<file path="src/rtl/aes_pkg.sv">
// Shared AES sequencer types and widths: state encoding, key width, round count and round-number width.
package aes_pkg;

  localparam int unsigned AES_KEY_W     = 128;
  localparam int unsigned AES128_ROUNDS = 10;
  localparam int unsigned AES_RND_W     = 4;

  typedef enum logic [2:0] {
    ST_IDLE  = 3'd0,
    ST_KEXP  = 3'd1,
    ST_LOAD  = 3'd2,
    ST_ROUND = 3'd3,
    ST_HOLD  = 3'd4
  } aes_state_e;

endpackage

</file>
<file path="src/rtl/aes_key_cache.sv">
// Remembers the last accepted key and whether its schedule has been expanded;
// o_hit_c flags a request whose key can reuse the round keys already held by the expansion unit.
module aes_key_cache
  import aes_pkg::*;
(
  input  logic                 clk,
  input  logic                 rst_n,
  input  logic                 i_load,
  input  logic [AES_KEY_W-1:0] i_key,
  input  logic                 i_set_valid,
  output logic                 o_hit_c
);

  logic [AES_KEY_W-1:0] r_key_q;
  logic                 r_valid;

  always_ff @(posedge clk or negedge rst_n) begin
    if (!rst_n) begin
      r_key_q <= '0;
      r_valid <= 1'b0;
    end else begin
      if (i_load) begin
        r_key_q <= i_key;
      end
      if (i_set_valid) begin
        r_valid <= 1'b1;
      end
    end
  end

  assign o_hit_c = r_valid && (r_key_q == i_key);

endmodule

</file>
<file path="src/rtl/aes_round_sequencer.sv">
// Sequences one AES-128 block: request handshake, key expansion, load, NUM_ROUNDS rounds, result hold.
// Define AES_KEY_CACHE_EN to skip key expansion when a request reuses the last expanded key.
module aes_round_sequencer
  import aes_pkg::*;
#(
  parameter int unsigned NUM_ROUNDS = AES128_ROUNDS,
  parameter int unsigned CNT_W      = 16
) (
  input  logic                 clk,
  input  logic                 reset,
  input  logic                 in_valid,
  output logic                 in_ready,
  input  logic [AES_KEY_W-1:0] in_key,
  output logic                 kexp_start,
  input  logic                 kexp_done,
  output logic                 round_load,
  output logic                 round_en,
  output logic [AES_RND_W-1:0] round_num,
  output logic                 final_round,
  output logic                 out_valid,
  input  logic                 out_ready,
  output logic                 busy,
  output logic [CNT_W-1:0]     block_count
);

  localparam logic [AES_RND_W-1:0] LAST_RND = AES_RND_W'(NUM_ROUNDS);

  aes_state_e           r_state, w_state_nxt;
  logic [AES_RND_W-1:0] r_round_num, w_round_nxt;
  logic [CNT_W-1:0]     r_block_count, w_count_nxt;
  logic                 r_in_ready, r_kexp_start, r_round_load, r_round_en;
  logic                 r_final_round, r_out_valid, r_busy;
  logic                 w_hit;

`ifdef AES_KEY_CACHE_EN
  logic w_cache_load, w_cache_set;

  assign w_cache_load = (r_state == ST_IDLE) && in_valid;
  assign w_cache_set  = (r_state == ST_KEXP) && kexp_done;

  aes_key_cache u_key_cache (
    .clk         (clk),
    .rst_n       (reset),
    .i_load      (w_cache_load),
    .i_key       (in_key),
    .i_set_valid (w_cache_set),
    .o_hit_c     (w_hit)
  );
`else
  logic w_unused_key;

  assign w_unused_key = ^in_key;
  assign w_hit        = 1'b0;
`endif

  // Next state and counters; in_ready is exactly "state is IDLE"
  always_comb begin
    w_state_nxt = r_state;
    w_round_nxt = r_round_num;
    w_count_nxt = r_block_count;
    case (r_state)
      ST_IDLE: begin
        w_round_nxt = '0;
        if (in_valid) begin
          w_state_nxt = w_hit ? ST_LOAD : ST_KEXP;
        end
      end
      ST_KEXP: begin
        if (kexp_done) begin
          w_state_nxt = ST_LOAD;
        end
      end
      ST_LOAD: begin
        w_state_nxt = ST_ROUND;
        w_round_nxt = AES_RND_W'(1);
      end
      ST_ROUND: begin
        if (r_round_num == LAST_RND) begin
          w_state_nxt = ST_HOLD;
          w_round_nxt = '0;
        end else begin
          w_round_nxt = r_round_num + AES_RND_W'(1);
        end
      end
      ST_HOLD: begin
        if (out_ready) begin
          w_state_nxt = ST_IDLE;
          w_count_nxt = r_block_count + CNT_W'(1);
        end
      end
      default: begin
        w_state_nxt = ST_IDLE;
        w_round_nxt = '0;
      end
    endcase
  end

  // Moore outputs are registered, decoded from the next state so they align with it
  always_ff @(posedge clk or negedge reset) begin
    if (!reset) begin
      r_state       <= ST_IDLE;
      r_round_num   <= '0;
      r_block_count <= '0;
      r_in_ready    <= 1'b1;
      r_kexp_start  <= 1'b0;
      r_round_load  <= 1'b0;
      r_round_en    <= 1'b0;
      r_final_round <= 1'b0;
      r_out_valid   <= 1'b0;
      r_busy        <= 1'b0;
    end else begin
      r_state       <= w_state_nxt;
      r_round_num   <= w_round_nxt;
      r_block_count <= w_count_nxt;
      r_in_ready    <= (w_state_nxt == ST_IDLE);
      r_kexp_start  <= (w_state_nxt == ST_KEXP) && (r_state != ST_KEXP);
      r_round_load  <= (w_state_nxt == ST_LOAD);
      r_round_en    <= (w_state_nxt == ST_ROUND);
      r_final_round <= (w_state_nxt == ST_ROUND) && (w_round_nxt == LAST_RND);
      r_out_valid   <= (w_state_nxt == ST_HOLD);
      r_busy        <= (w_state_nxt != ST_IDLE);
    end
  end

  assign in_ready    = r_in_ready;
  assign kexp_start  = r_kexp_start;
  assign round_load  = r_round_load;
  assign round_en    = r_round_en;
  assign round_num   = r_round_num;
  assign final_round = r_final_round;
  assign out_valid   = r_out_valid;
  assign busy        = r_busy;
  assign block_count = r_block_count;

endmodule

</file>
<file path="config.mk">
export PLATFORM = asap7
export DESIGN_NAME = aes_round_sequencer
export DESIGN_NICKNAME = d
export VERILOG_FILES = /design/src/rtl/aes_pkg.sv /design/src/rtl/aes_key_cache.sv /design/src/rtl/aes_round_sequencer.sv
export SDC_FILE = /design/constraint.sdc
export NUM_CORES = 1
export LEC_CHECK = 0
export BUFFER_PORTS_ARGS = -buffer_cell BUFx3_ASAP7_75t_R
export CORE_MARGIN = 2.5
export CORE_UTILIZATION = 35
export CORNER = BC
export CTS_CLUSTER_SIZE = 14
export DETAILED_ROUTE_END_ITERATION = 10
export PLACE_DENSITY = 0.78
export SLEW_MARGIN = 25
export SYNTH_ARGS = -nofsm -noshare
export SYNTH_HDL_FRONTEND = slang
export SYNTH_SLANG_ARGS = --single-unit
export TNS_END_PERCENT = 100
</file>
<file path="constraint.sdc">
# times in ps, capacitances in fF
create_clock -name clk -period 160 [get_ports clk]
set_input_delay 0 -clock clk [delete_from_list [all_inputs] [get_ports clk]]
set_output_delay 0 -clock clk [all_outputs]
set_load 10 [all_outputs]
</file>
## Word level (Yosys, flattened, before mapping)

Cells that the tools add are included.

- Memories kept: 0
- Flip-flop bits (word level): 30
- Output and inout port bits: 27
- RAM bits: 0
- Bits in latches: 0
- Bits in read-only memories: 0

- Bitwise gates (word level): 0
- Add/sub/neg operators: 2
- Shift operators: 0
- Div/mod/pow operators: 0
- $lt $le $gt $ge: 0
- Reduce and logical (&&, ||, !) cells: 7
- Equal/unequal tests: 11
- $mul: 0
- Mux-type cells: 7

Operator list:

| operator | number |
|---|---|
| $add 16x1->16 const B | 1 |
| $pmux 3 s5 | 1 |
| $eq 3x2->1 const B | 4 |
| $mux 3 | 4 |
| $pmux 4 s3 | 1 |
| $eq 4x4->1 const B | 2 |
| $eq 3x1->1 const B | 2 |
| $eq 3x3->1 const B | 2 |
| $logic_not 3->1 | 2 |
| $add 4x1->4 const B | 1 |
| $mux 4 | 1 |
| $ne 3x1->1 const B | 1 |
| $reduce_bool 3->1 | 1 |
| $logic_and 1x1->1 | 2 |
| $reduce_and 2->1 | 1 |
| $reduce_or 2->1 | 1 |

## Depth between registers and ports, before layout

Gate-level depths: netlist (run 1).

- Word-level depth: 5
- Gate-level depth with buffers: 6

## Worst setup path before layout (run 1)

OpenSTA, ideal clock, no wires.

- Path kind: register -> register
- Start point: register r_round_num[0] (netlist: round_num[0])
- End point: register r_round_num[1] (netlist: round_num[1])
- Library setup time: 5.6 ps
- Period minus slack after synthesis: 175.3 ps
- Cell stages (with the launch flop): 5
- Setup slack: -15.3 ps
- Arrival time: 169.6 ps
- Cells stage by stage: DFFASRHQNx1 INVx1 OR4x1 AO32x1 AO21x1

- Cells in the longest elaborated chain, start to end: 3
- Elaborated cells on any way between the ends: 4
- Classes of those cells: 1 x add/sub; 1 x eq/ne; 2 x mux

RTL lines:

| what | RTL line | source |
|---|---|---|
| start: declaration | aes_round_sequencer.sv:29 | `logic [AES_RND_W-1:0] r_round_num, w_round_nxt;` |
| start signal: assignment | aes_round_sequencer.sv:113 | `r_round_num <= w_round_nxt;` |
| $add 4x1->4 / $eq 4x4->1 (equally long branches) | aes_round_sequencer.sv:82, aes_round_sequencer.sv:78 |  |
| $mux 4 (*) | aes_round_sequencer.sv:78 | `if (r_round_num == LAST_RND) begin` |
| $pmux 4 s3 (*) | aes_round_sequencer.sv:61 | `case (r_state)` |
| net w_round_nxt[1] | aes_round_sequencer.sv:29 |  |

The timed path passes the listed nets; every way through them passes the cells marked *.
A chain may end at the register's enable or synchronous reset.

## Final worst setup path (run 1)

- Start point: register r_block_count[1] (netlist: block_count[1])
- End point: register r_block_count[12] (netlist: block_count[12])

- Cells in the longest elaborated chain, start to end: 1

RTL lines:

| what | RTL line | source |
|---|---|---|
| start: declaration | aes_round_sequencer.sv:30 | `logic [CNT_W-1:0] r_block_count, w_count_nxt;` |
| start signal: assignment | aes_round_sequencer.sv:114 | `r_block_count <= w_count_nxt;` |
| $add 16x1->16 | aes_round_sequencer.sv:88 | `w_count_nxt = r_block_count + CNT_W'(1);` |

Every way passes these cells.

==> results.md, run 1 <==
* Top cells by area, synth: DFFASRHQNx1 52%, XNOR2x2 6.8%, INVx1 6.4%
* Die Wd at 12.8 um
* Total chip power at between 1000 and 1500 uW
* Grt total ovfl at 0
* Status: complete, but fails checks
* Avg Synthesized Cell Area at 0.150 um^2
* Min Tclk post-route at 169 ps
* Critical path class: flop to flop
* M4 wire length at 46 um
* Wire length per cell at 1.53 um
* Die height at 12.8 um
* Final WS setup at -8.63 ps
* Worst-Skew Late Latency at 36 ps
* Worst Hold Class: input pin to flop
* CP Cell Sequence: OR4x1 > OR3x2 > OR4x1 > XNOR2x2
* Detailed Place HPWL at 346 um
* Setup Viol. Count Final at 7
* Tcrit/Tclk final at 105%
* Startpoint types: flop
* Max_slew headroom at a little over two thirds
* Yosys reg bits at 29
* Pin count of the biggest net entering global routing at 30
* Std-Cell Rows at 28
* Slowest cell on the critical path: DFFASRHQNx1
* Wire length on M2 at 148 um
* CTS buffer count at 5
* Post-Route WL at about 450 um
* Iteration-0 DRC count of the detailed router at 17
* DR WL M3 at 230 um
* CP max stage delay at 46 ps
* Failing checks: negative setup slack
* Sequential share of the synthesized area at 51.7%
* Residual DRC at 0
* Setup_tns at -41.8 ps
* Leakage power at between 0.015 and 0.02 uW
* Top cells by count, synth: 31 x INVx1, 29 x DFFASRHQNx1, 12 x OR3x1
* Final clock skew at 3.06 ps
* Most common cell on crit path: OR4x1
* Inserted Diodes at 0
* Max-capacitance violation count at 0
* Final nets at 368
* RSZ-0062 raised after global routing: yes
* Clock Pin Slew Worst Setup and Hold Paths at 20 ps
* Core area at ~58 um^2
* P per Cell Area at 34300 nW/um^2
* # IOs at 160
* Total number of clock tree sinks at 29
* DR vias/cell at between 5 and 6
* Synth warn at 1
* CTS H-tree depth at 2
* Final Hold Violating Endpoints at 0
* Via count at 1598
* CTS tree: built
* GRT Total Usage at roughly 3.4%
* Async S/R FF share, synth at 100%
* Initial Util at a little over a third
* DRT antenna net count at 0
* Pins over their slew limit at 0
* First-pass GRT wire length at about 710 um
* Top_reg_cell synth: DFFASRHQNx1
* Fmax at ~5900 MHz
* WP data arrival at 193 ps
* Port Buffers at 31
* CTS max path bufs at 2
* TritonRoute pass-1 iters at 3
* Area Overhead vs Synth at 41.4%
* Most common cell in the netlist: INVx1
* Synth cell types at 25
* Setup crit end kind: flop
* Worst path bufs/invs at 0
* Critical Path RT at 184 ps
* Worst slew pin tran at 95.5 ps
* CP Max Fanout at 5
* Routability cong. at 0.508
* Synth Cell Area at 21.3 um^2
* VDD IR max at 5490 uV
* CTS root buffer: BUFx2
* Yosys top cell by area: DFFASRHQNx1
* Die ar. at between 150 and 200 um^2
* Share of layout cells above drive strength 1 at 43.2%
* Synth Instances at 142
* Vias in the first global route at roughly 1500
* Top cell family by delay on the critical path: simple AND/OR/NAND/NOR gates
* Synth top area share at 51.7%
cells by family after synthesis:
| group | count (synthesis) | synth area share (%) |
|---|---|---|
| AO/OA/AOI/OAI | 15 | 7.68 |
| XOR/XNOR | 14 | 10.8 |
| buffers and inverters | 37 | 9.19 |
| flip-flops | 29 | 51.7 |
| other | 1 | 0.206 |
| AND/OR/NAND/NOR | 46 | 20.4 |
tightest hold or removal path, cell delays in order:
cell and delay (ps):
BUFx3 10, INVx1 10, OR3x1 15, XNOR2x2 18
stage by stage:
stage	cells	utilization, %	instance area, um^2	worst slack [ps]	hold slack (ps)
2_1_floorplan	170	-	22.5	-10.6	-25.8
3_3_place_gp	269	47.7	27.8	-5.74	8.40
3_5_place_dp	269	47.7	27.8	-7.69	8.87
4_1_cts	289	50.9	29.7	-6.92	1.53
5_1_grt	292	51.5	30.0	-11.3	1.59
6_report	292	51.5	30.0	-8.63	2.75
path summary, 6_finish.rpt:
path,from,cells after the start,slack [ps],endpoint
worst max-delay path,block_count[1],4,-9,block_count[12]
worst min-delay path,out_ready,4,3,block_count[0]
worst max register to register,block_count[1],4,-9,block_count[12]
worst min register to register,block_count[15],2,44,block_count[15]
max in group asynchronous,reset,4,108,in_ready
min in group asynchronous,reset,4,10,round_load
flip-flops by register name, indices dropped and copies added (netlist names):
signal	cells
kexp_start	1
block_count	16
in_ready	1
r_state	2
busy	1
round_en	1
round_num	4
out_valid	1
round_load	1
final_round	1
repair_timing:
item	CTS	global route
hold buffers	10	0
resized for setup	3	1
pin swaps	9	4
setup endpoints to repair	7	11
setup buffers	2	3
hold endpoints to repair	36	0
cell type report:
type / instances / area, um^2
fillers: 291 / 28.3
flip-flops and latches: 29 / 11.0
multi-input cells: 75 / 8.37
repair buffers: 64 / 5.45
well taps: 56 / 1.63
inverters: 31 / 1.39
tie cells: 29 / 1.27
clock buffers: 8 / 0.948
metal layers:
metal / up-vias / global-route usage, % / share of wire, %
M3: 101 / 6.89 / 52
M2: 859 / 6.54 / 33
M7: - / 0 / 0
M4: 25 / 1.48 / 10
M5: 0 / 1.48 / 4.7
M6: 0 / 0 / 0
M1: 613 / - / -
power by group:
| part | switching (uW) | internal (uW) | total, uW |
|---|---|---|---|
| registers | 36.0 | 285 | 321 |
| clock network | 94.2 | 140 | 234 |
| logic | 285 | 190 | 475 |
cell usage in the layout (no fill, tap or decap), types with 2 or more instances in the layout:
cell,Yosys,layout
OR3x1,12,10
BUFx3,1,54
XNOR2x1,4,4
INVx1,31,29
BUFx2,3,15
NOR2x1,4,3
OR2x2,5,5
AND3x1,3,2
OR3x2,0,2
OR5x1,4,4
TIEHIx1,1,29
XNOR2x2,9,9
OA21x2,2,2
AO21x1,5,5
OAI21x1,3,3
AND2x2,6,6
BUFx8,0,2
DFFASRHQNx1,29,29
AND4x1,3,3
AO32x1,3,3
OR4x1,6,6
AO221x1,2,2
INVx2,0,2
No activity file was read; power rests on OpenSTA's default activity.
==> inputs of run 2 (changes only) <==
Settings changed: REMOVE_ABC_BUFFERS set to 1.
==> run 2 against run 1 <==
Die area unchanged. Critical path depth unchanged. Hold slack better by 2.8 ps. Global-route usage about the same. Core utilization about the same. Register-to-register slack about the same. Final area about the same. Critical endpoint unchanged. The flow still finishes with violations (negative setup slack). Combinational power about the same. First-iteration DRC count up 94%. Power down 0.14%.
==> results.md, run 2 (synthesis results as in run 1) <==
* Status: complete, but fails checks
* Failing checks: negative setup slack
* Routability cong. at 0.501
* CTS tree: built
* Iteration-0 DRC count of the detailed router at 33
* Worst Hold Class: input pin to asynchronous set/reset pin
* Final clock skew at 2.65 ps
* DRT antenna net count at 0
* Final non-filler cell total at 292
* P per Cell Area at 34200 nW/um^2
* Area of the multi-input gates at roughly 8.4 um^2
* Port Buffers at 31
* Max-capacitance violation count at 0
* Post-Route WL at approximately 450 um
* Final Hold Violating Endpoints at 0
* Pin count of the biggest net entering global routing at 30
* CTS max path bufs at 2
* Area Overhead vs Synth at 41.5%
* VDD IR max at between 6000 and 7000 uV
* WP data arrival at 193 ps
* Min Tclk post-route at 168 ps
* Max reg flops at 16
* Core area at 58.4 um^2
* Area after DPL at 27.5 um^2
* RSZ-0062 raised after global routing: yes
* CP Max Fanout at 5
* DR vias/cell at approximately 5.5
* GRT Total Usage at 3.40%
* Die Wd at 12.8 um
* Filler cells at 315
* TritonRoute pass-1 iters at 4
* Setup Viol. Count Final at 8
* Std-Cell Rows at 28
* CTS root buffer: BUFx2
* CTS buffer count at 5
* CTS H-tree depth at 2
* Max_slew headroom at between 60 and 70%
* Leakage power at 0.0158 uW
* Fmax at 5940 MHz
* Final WS setup at -8.32 ps
* Total number of clock tree sinks at 29
* Die height at 12.8 um
* Grt total ovfl at 0
* Final nets at approximately 370
* First-pass GRT wire length at 713 um
* Clock Pin Slew Worst Setup and Hold Paths at 20 ps
* Final hold slack at 5.57 ps
* Tcrit/Tclk final at 105%
* Worst-Skew Late Latency at 36 ps
* Post-layout instance area at 30.1 um^2
* Pins over their slew limit at 0
* Commonest non-fill, non-tap cells in the layout: 54 x BUFx3, 31 x INVx1, 29 x DFFASRHQNx1, 29 x TIEHIx1, 15 x BUFx2
* Via count at 1600
* Critical path class: flop to flop
* Most common cell after layout, fill and taps aside: BUFx3
* Worst slew pin tran at 98.8 ps
* Initial Util at 36.4%
* Vias in the first global route at approximately 1500
* Die ar. at 164 um^2
* Setup crit end kind: flop
* Residual DRC at 0
* # IOs at 160
* Placed insts at 265
* Share of layout cells above drive strength 1 at ~42%
* Wire length per cell at approximately 1.5 um
* Detailed Place HPWL at 356 um
* Startpoint types: flop
* Inserted Diodes at 0
* Critical Path RT at 185 ps
* Storage element area at 11.0 um^2
## run 2: cell count changes in the layout (fill, tap and decap cells not counted)
| cell | before | now |
|---|---|---|
| INVx1 | 29 | 31 |
| INVx2 | 2 | 0 |
| AND3x2 | 1 | 0 |
| AND3x4 | 0 | 1 |
| NOR2x1 | 3 | 4 |
| NOR2x2 | 1 | 0 |
| OR3x1 | 10 | 9 |
| OR3x2 | 2 | 3 |
## run 2: repair_timing
item	CTS	global route
pin swaps	9	7
resized for setup	3	2
endpoints found under the setup margin	7	15
hold buffers	10	0
hold endpoints to repair	36	0
setup buffers	4	5
## run 2: layer usage
layer	vias up	GRT usage (%)	wire, um
M7	-	0	0
M6	0	0	0
M5	0	1.63	25
M4	27	1.55	53
M3	107	6.87	225
M2	854	6.52	144
M1	612	-	-
## run 2: worst paths after layout
check	to	from	slack (ps)	cells past startpoint
worst max-delay path	block_count[12]	block_count[8]	-8	4
worst min-delay path	final_round	reset	6	4
worst max register to register	block_count[12]	block_count[8]	-8	4
worst min register to register	block_count[15]	block_count[15]	42	2
max in group asynchronous	in_ready	reset	110	4
min in group clk	r_state[0]	kexp_done	9	5
## run 2: cell type report
| cell class | instances | area share [%] |
|---|---|---|
| Tie cell | 29 | 4.22 |
| Timing Repair Buffer | 64 | 18.1 |
| Tap cell | 56 | 5.43 |
| Multi-Input combinational cell | 75 | 28.0 |
| Clock buffer | 8 | 3.15 |
| Sequential cell | 29 | 36.5 |
| Inverter | 31 | 4.51 |
## run 2: per-stage QoR
step	setup TNS (ps)	worst slack, ps	total power, uW	utilization (%)
final	-38.6	-8.32	1030	51.5
after global routing	-58.1	-11.7	1060	51.5
after CTS	-39.1	-9.83	1020	50.6
after detailed placement	-45.4	-15.2	780	47.0
after global placement	-32.1	-10.9	776	47.0
after floorplan	-222	-19.4	661	-
## run 2: power by group
part | total (uW) | leakage [uW] | internal (uW) | switching (uW)
registers | 320 | 0.00338 | 285 | 34.9
clock network | 232 | 0.000750 | 140 | 92.4
logic | 476 | 0.0117 | 192 | 285
## run 2: critical path, stage by stage (launching register included)
cell and delay (ps):
DFFASRHQNx1 48, OR4x1 31, OR3x2 30, OR4x1 26, XNOR2x2 21
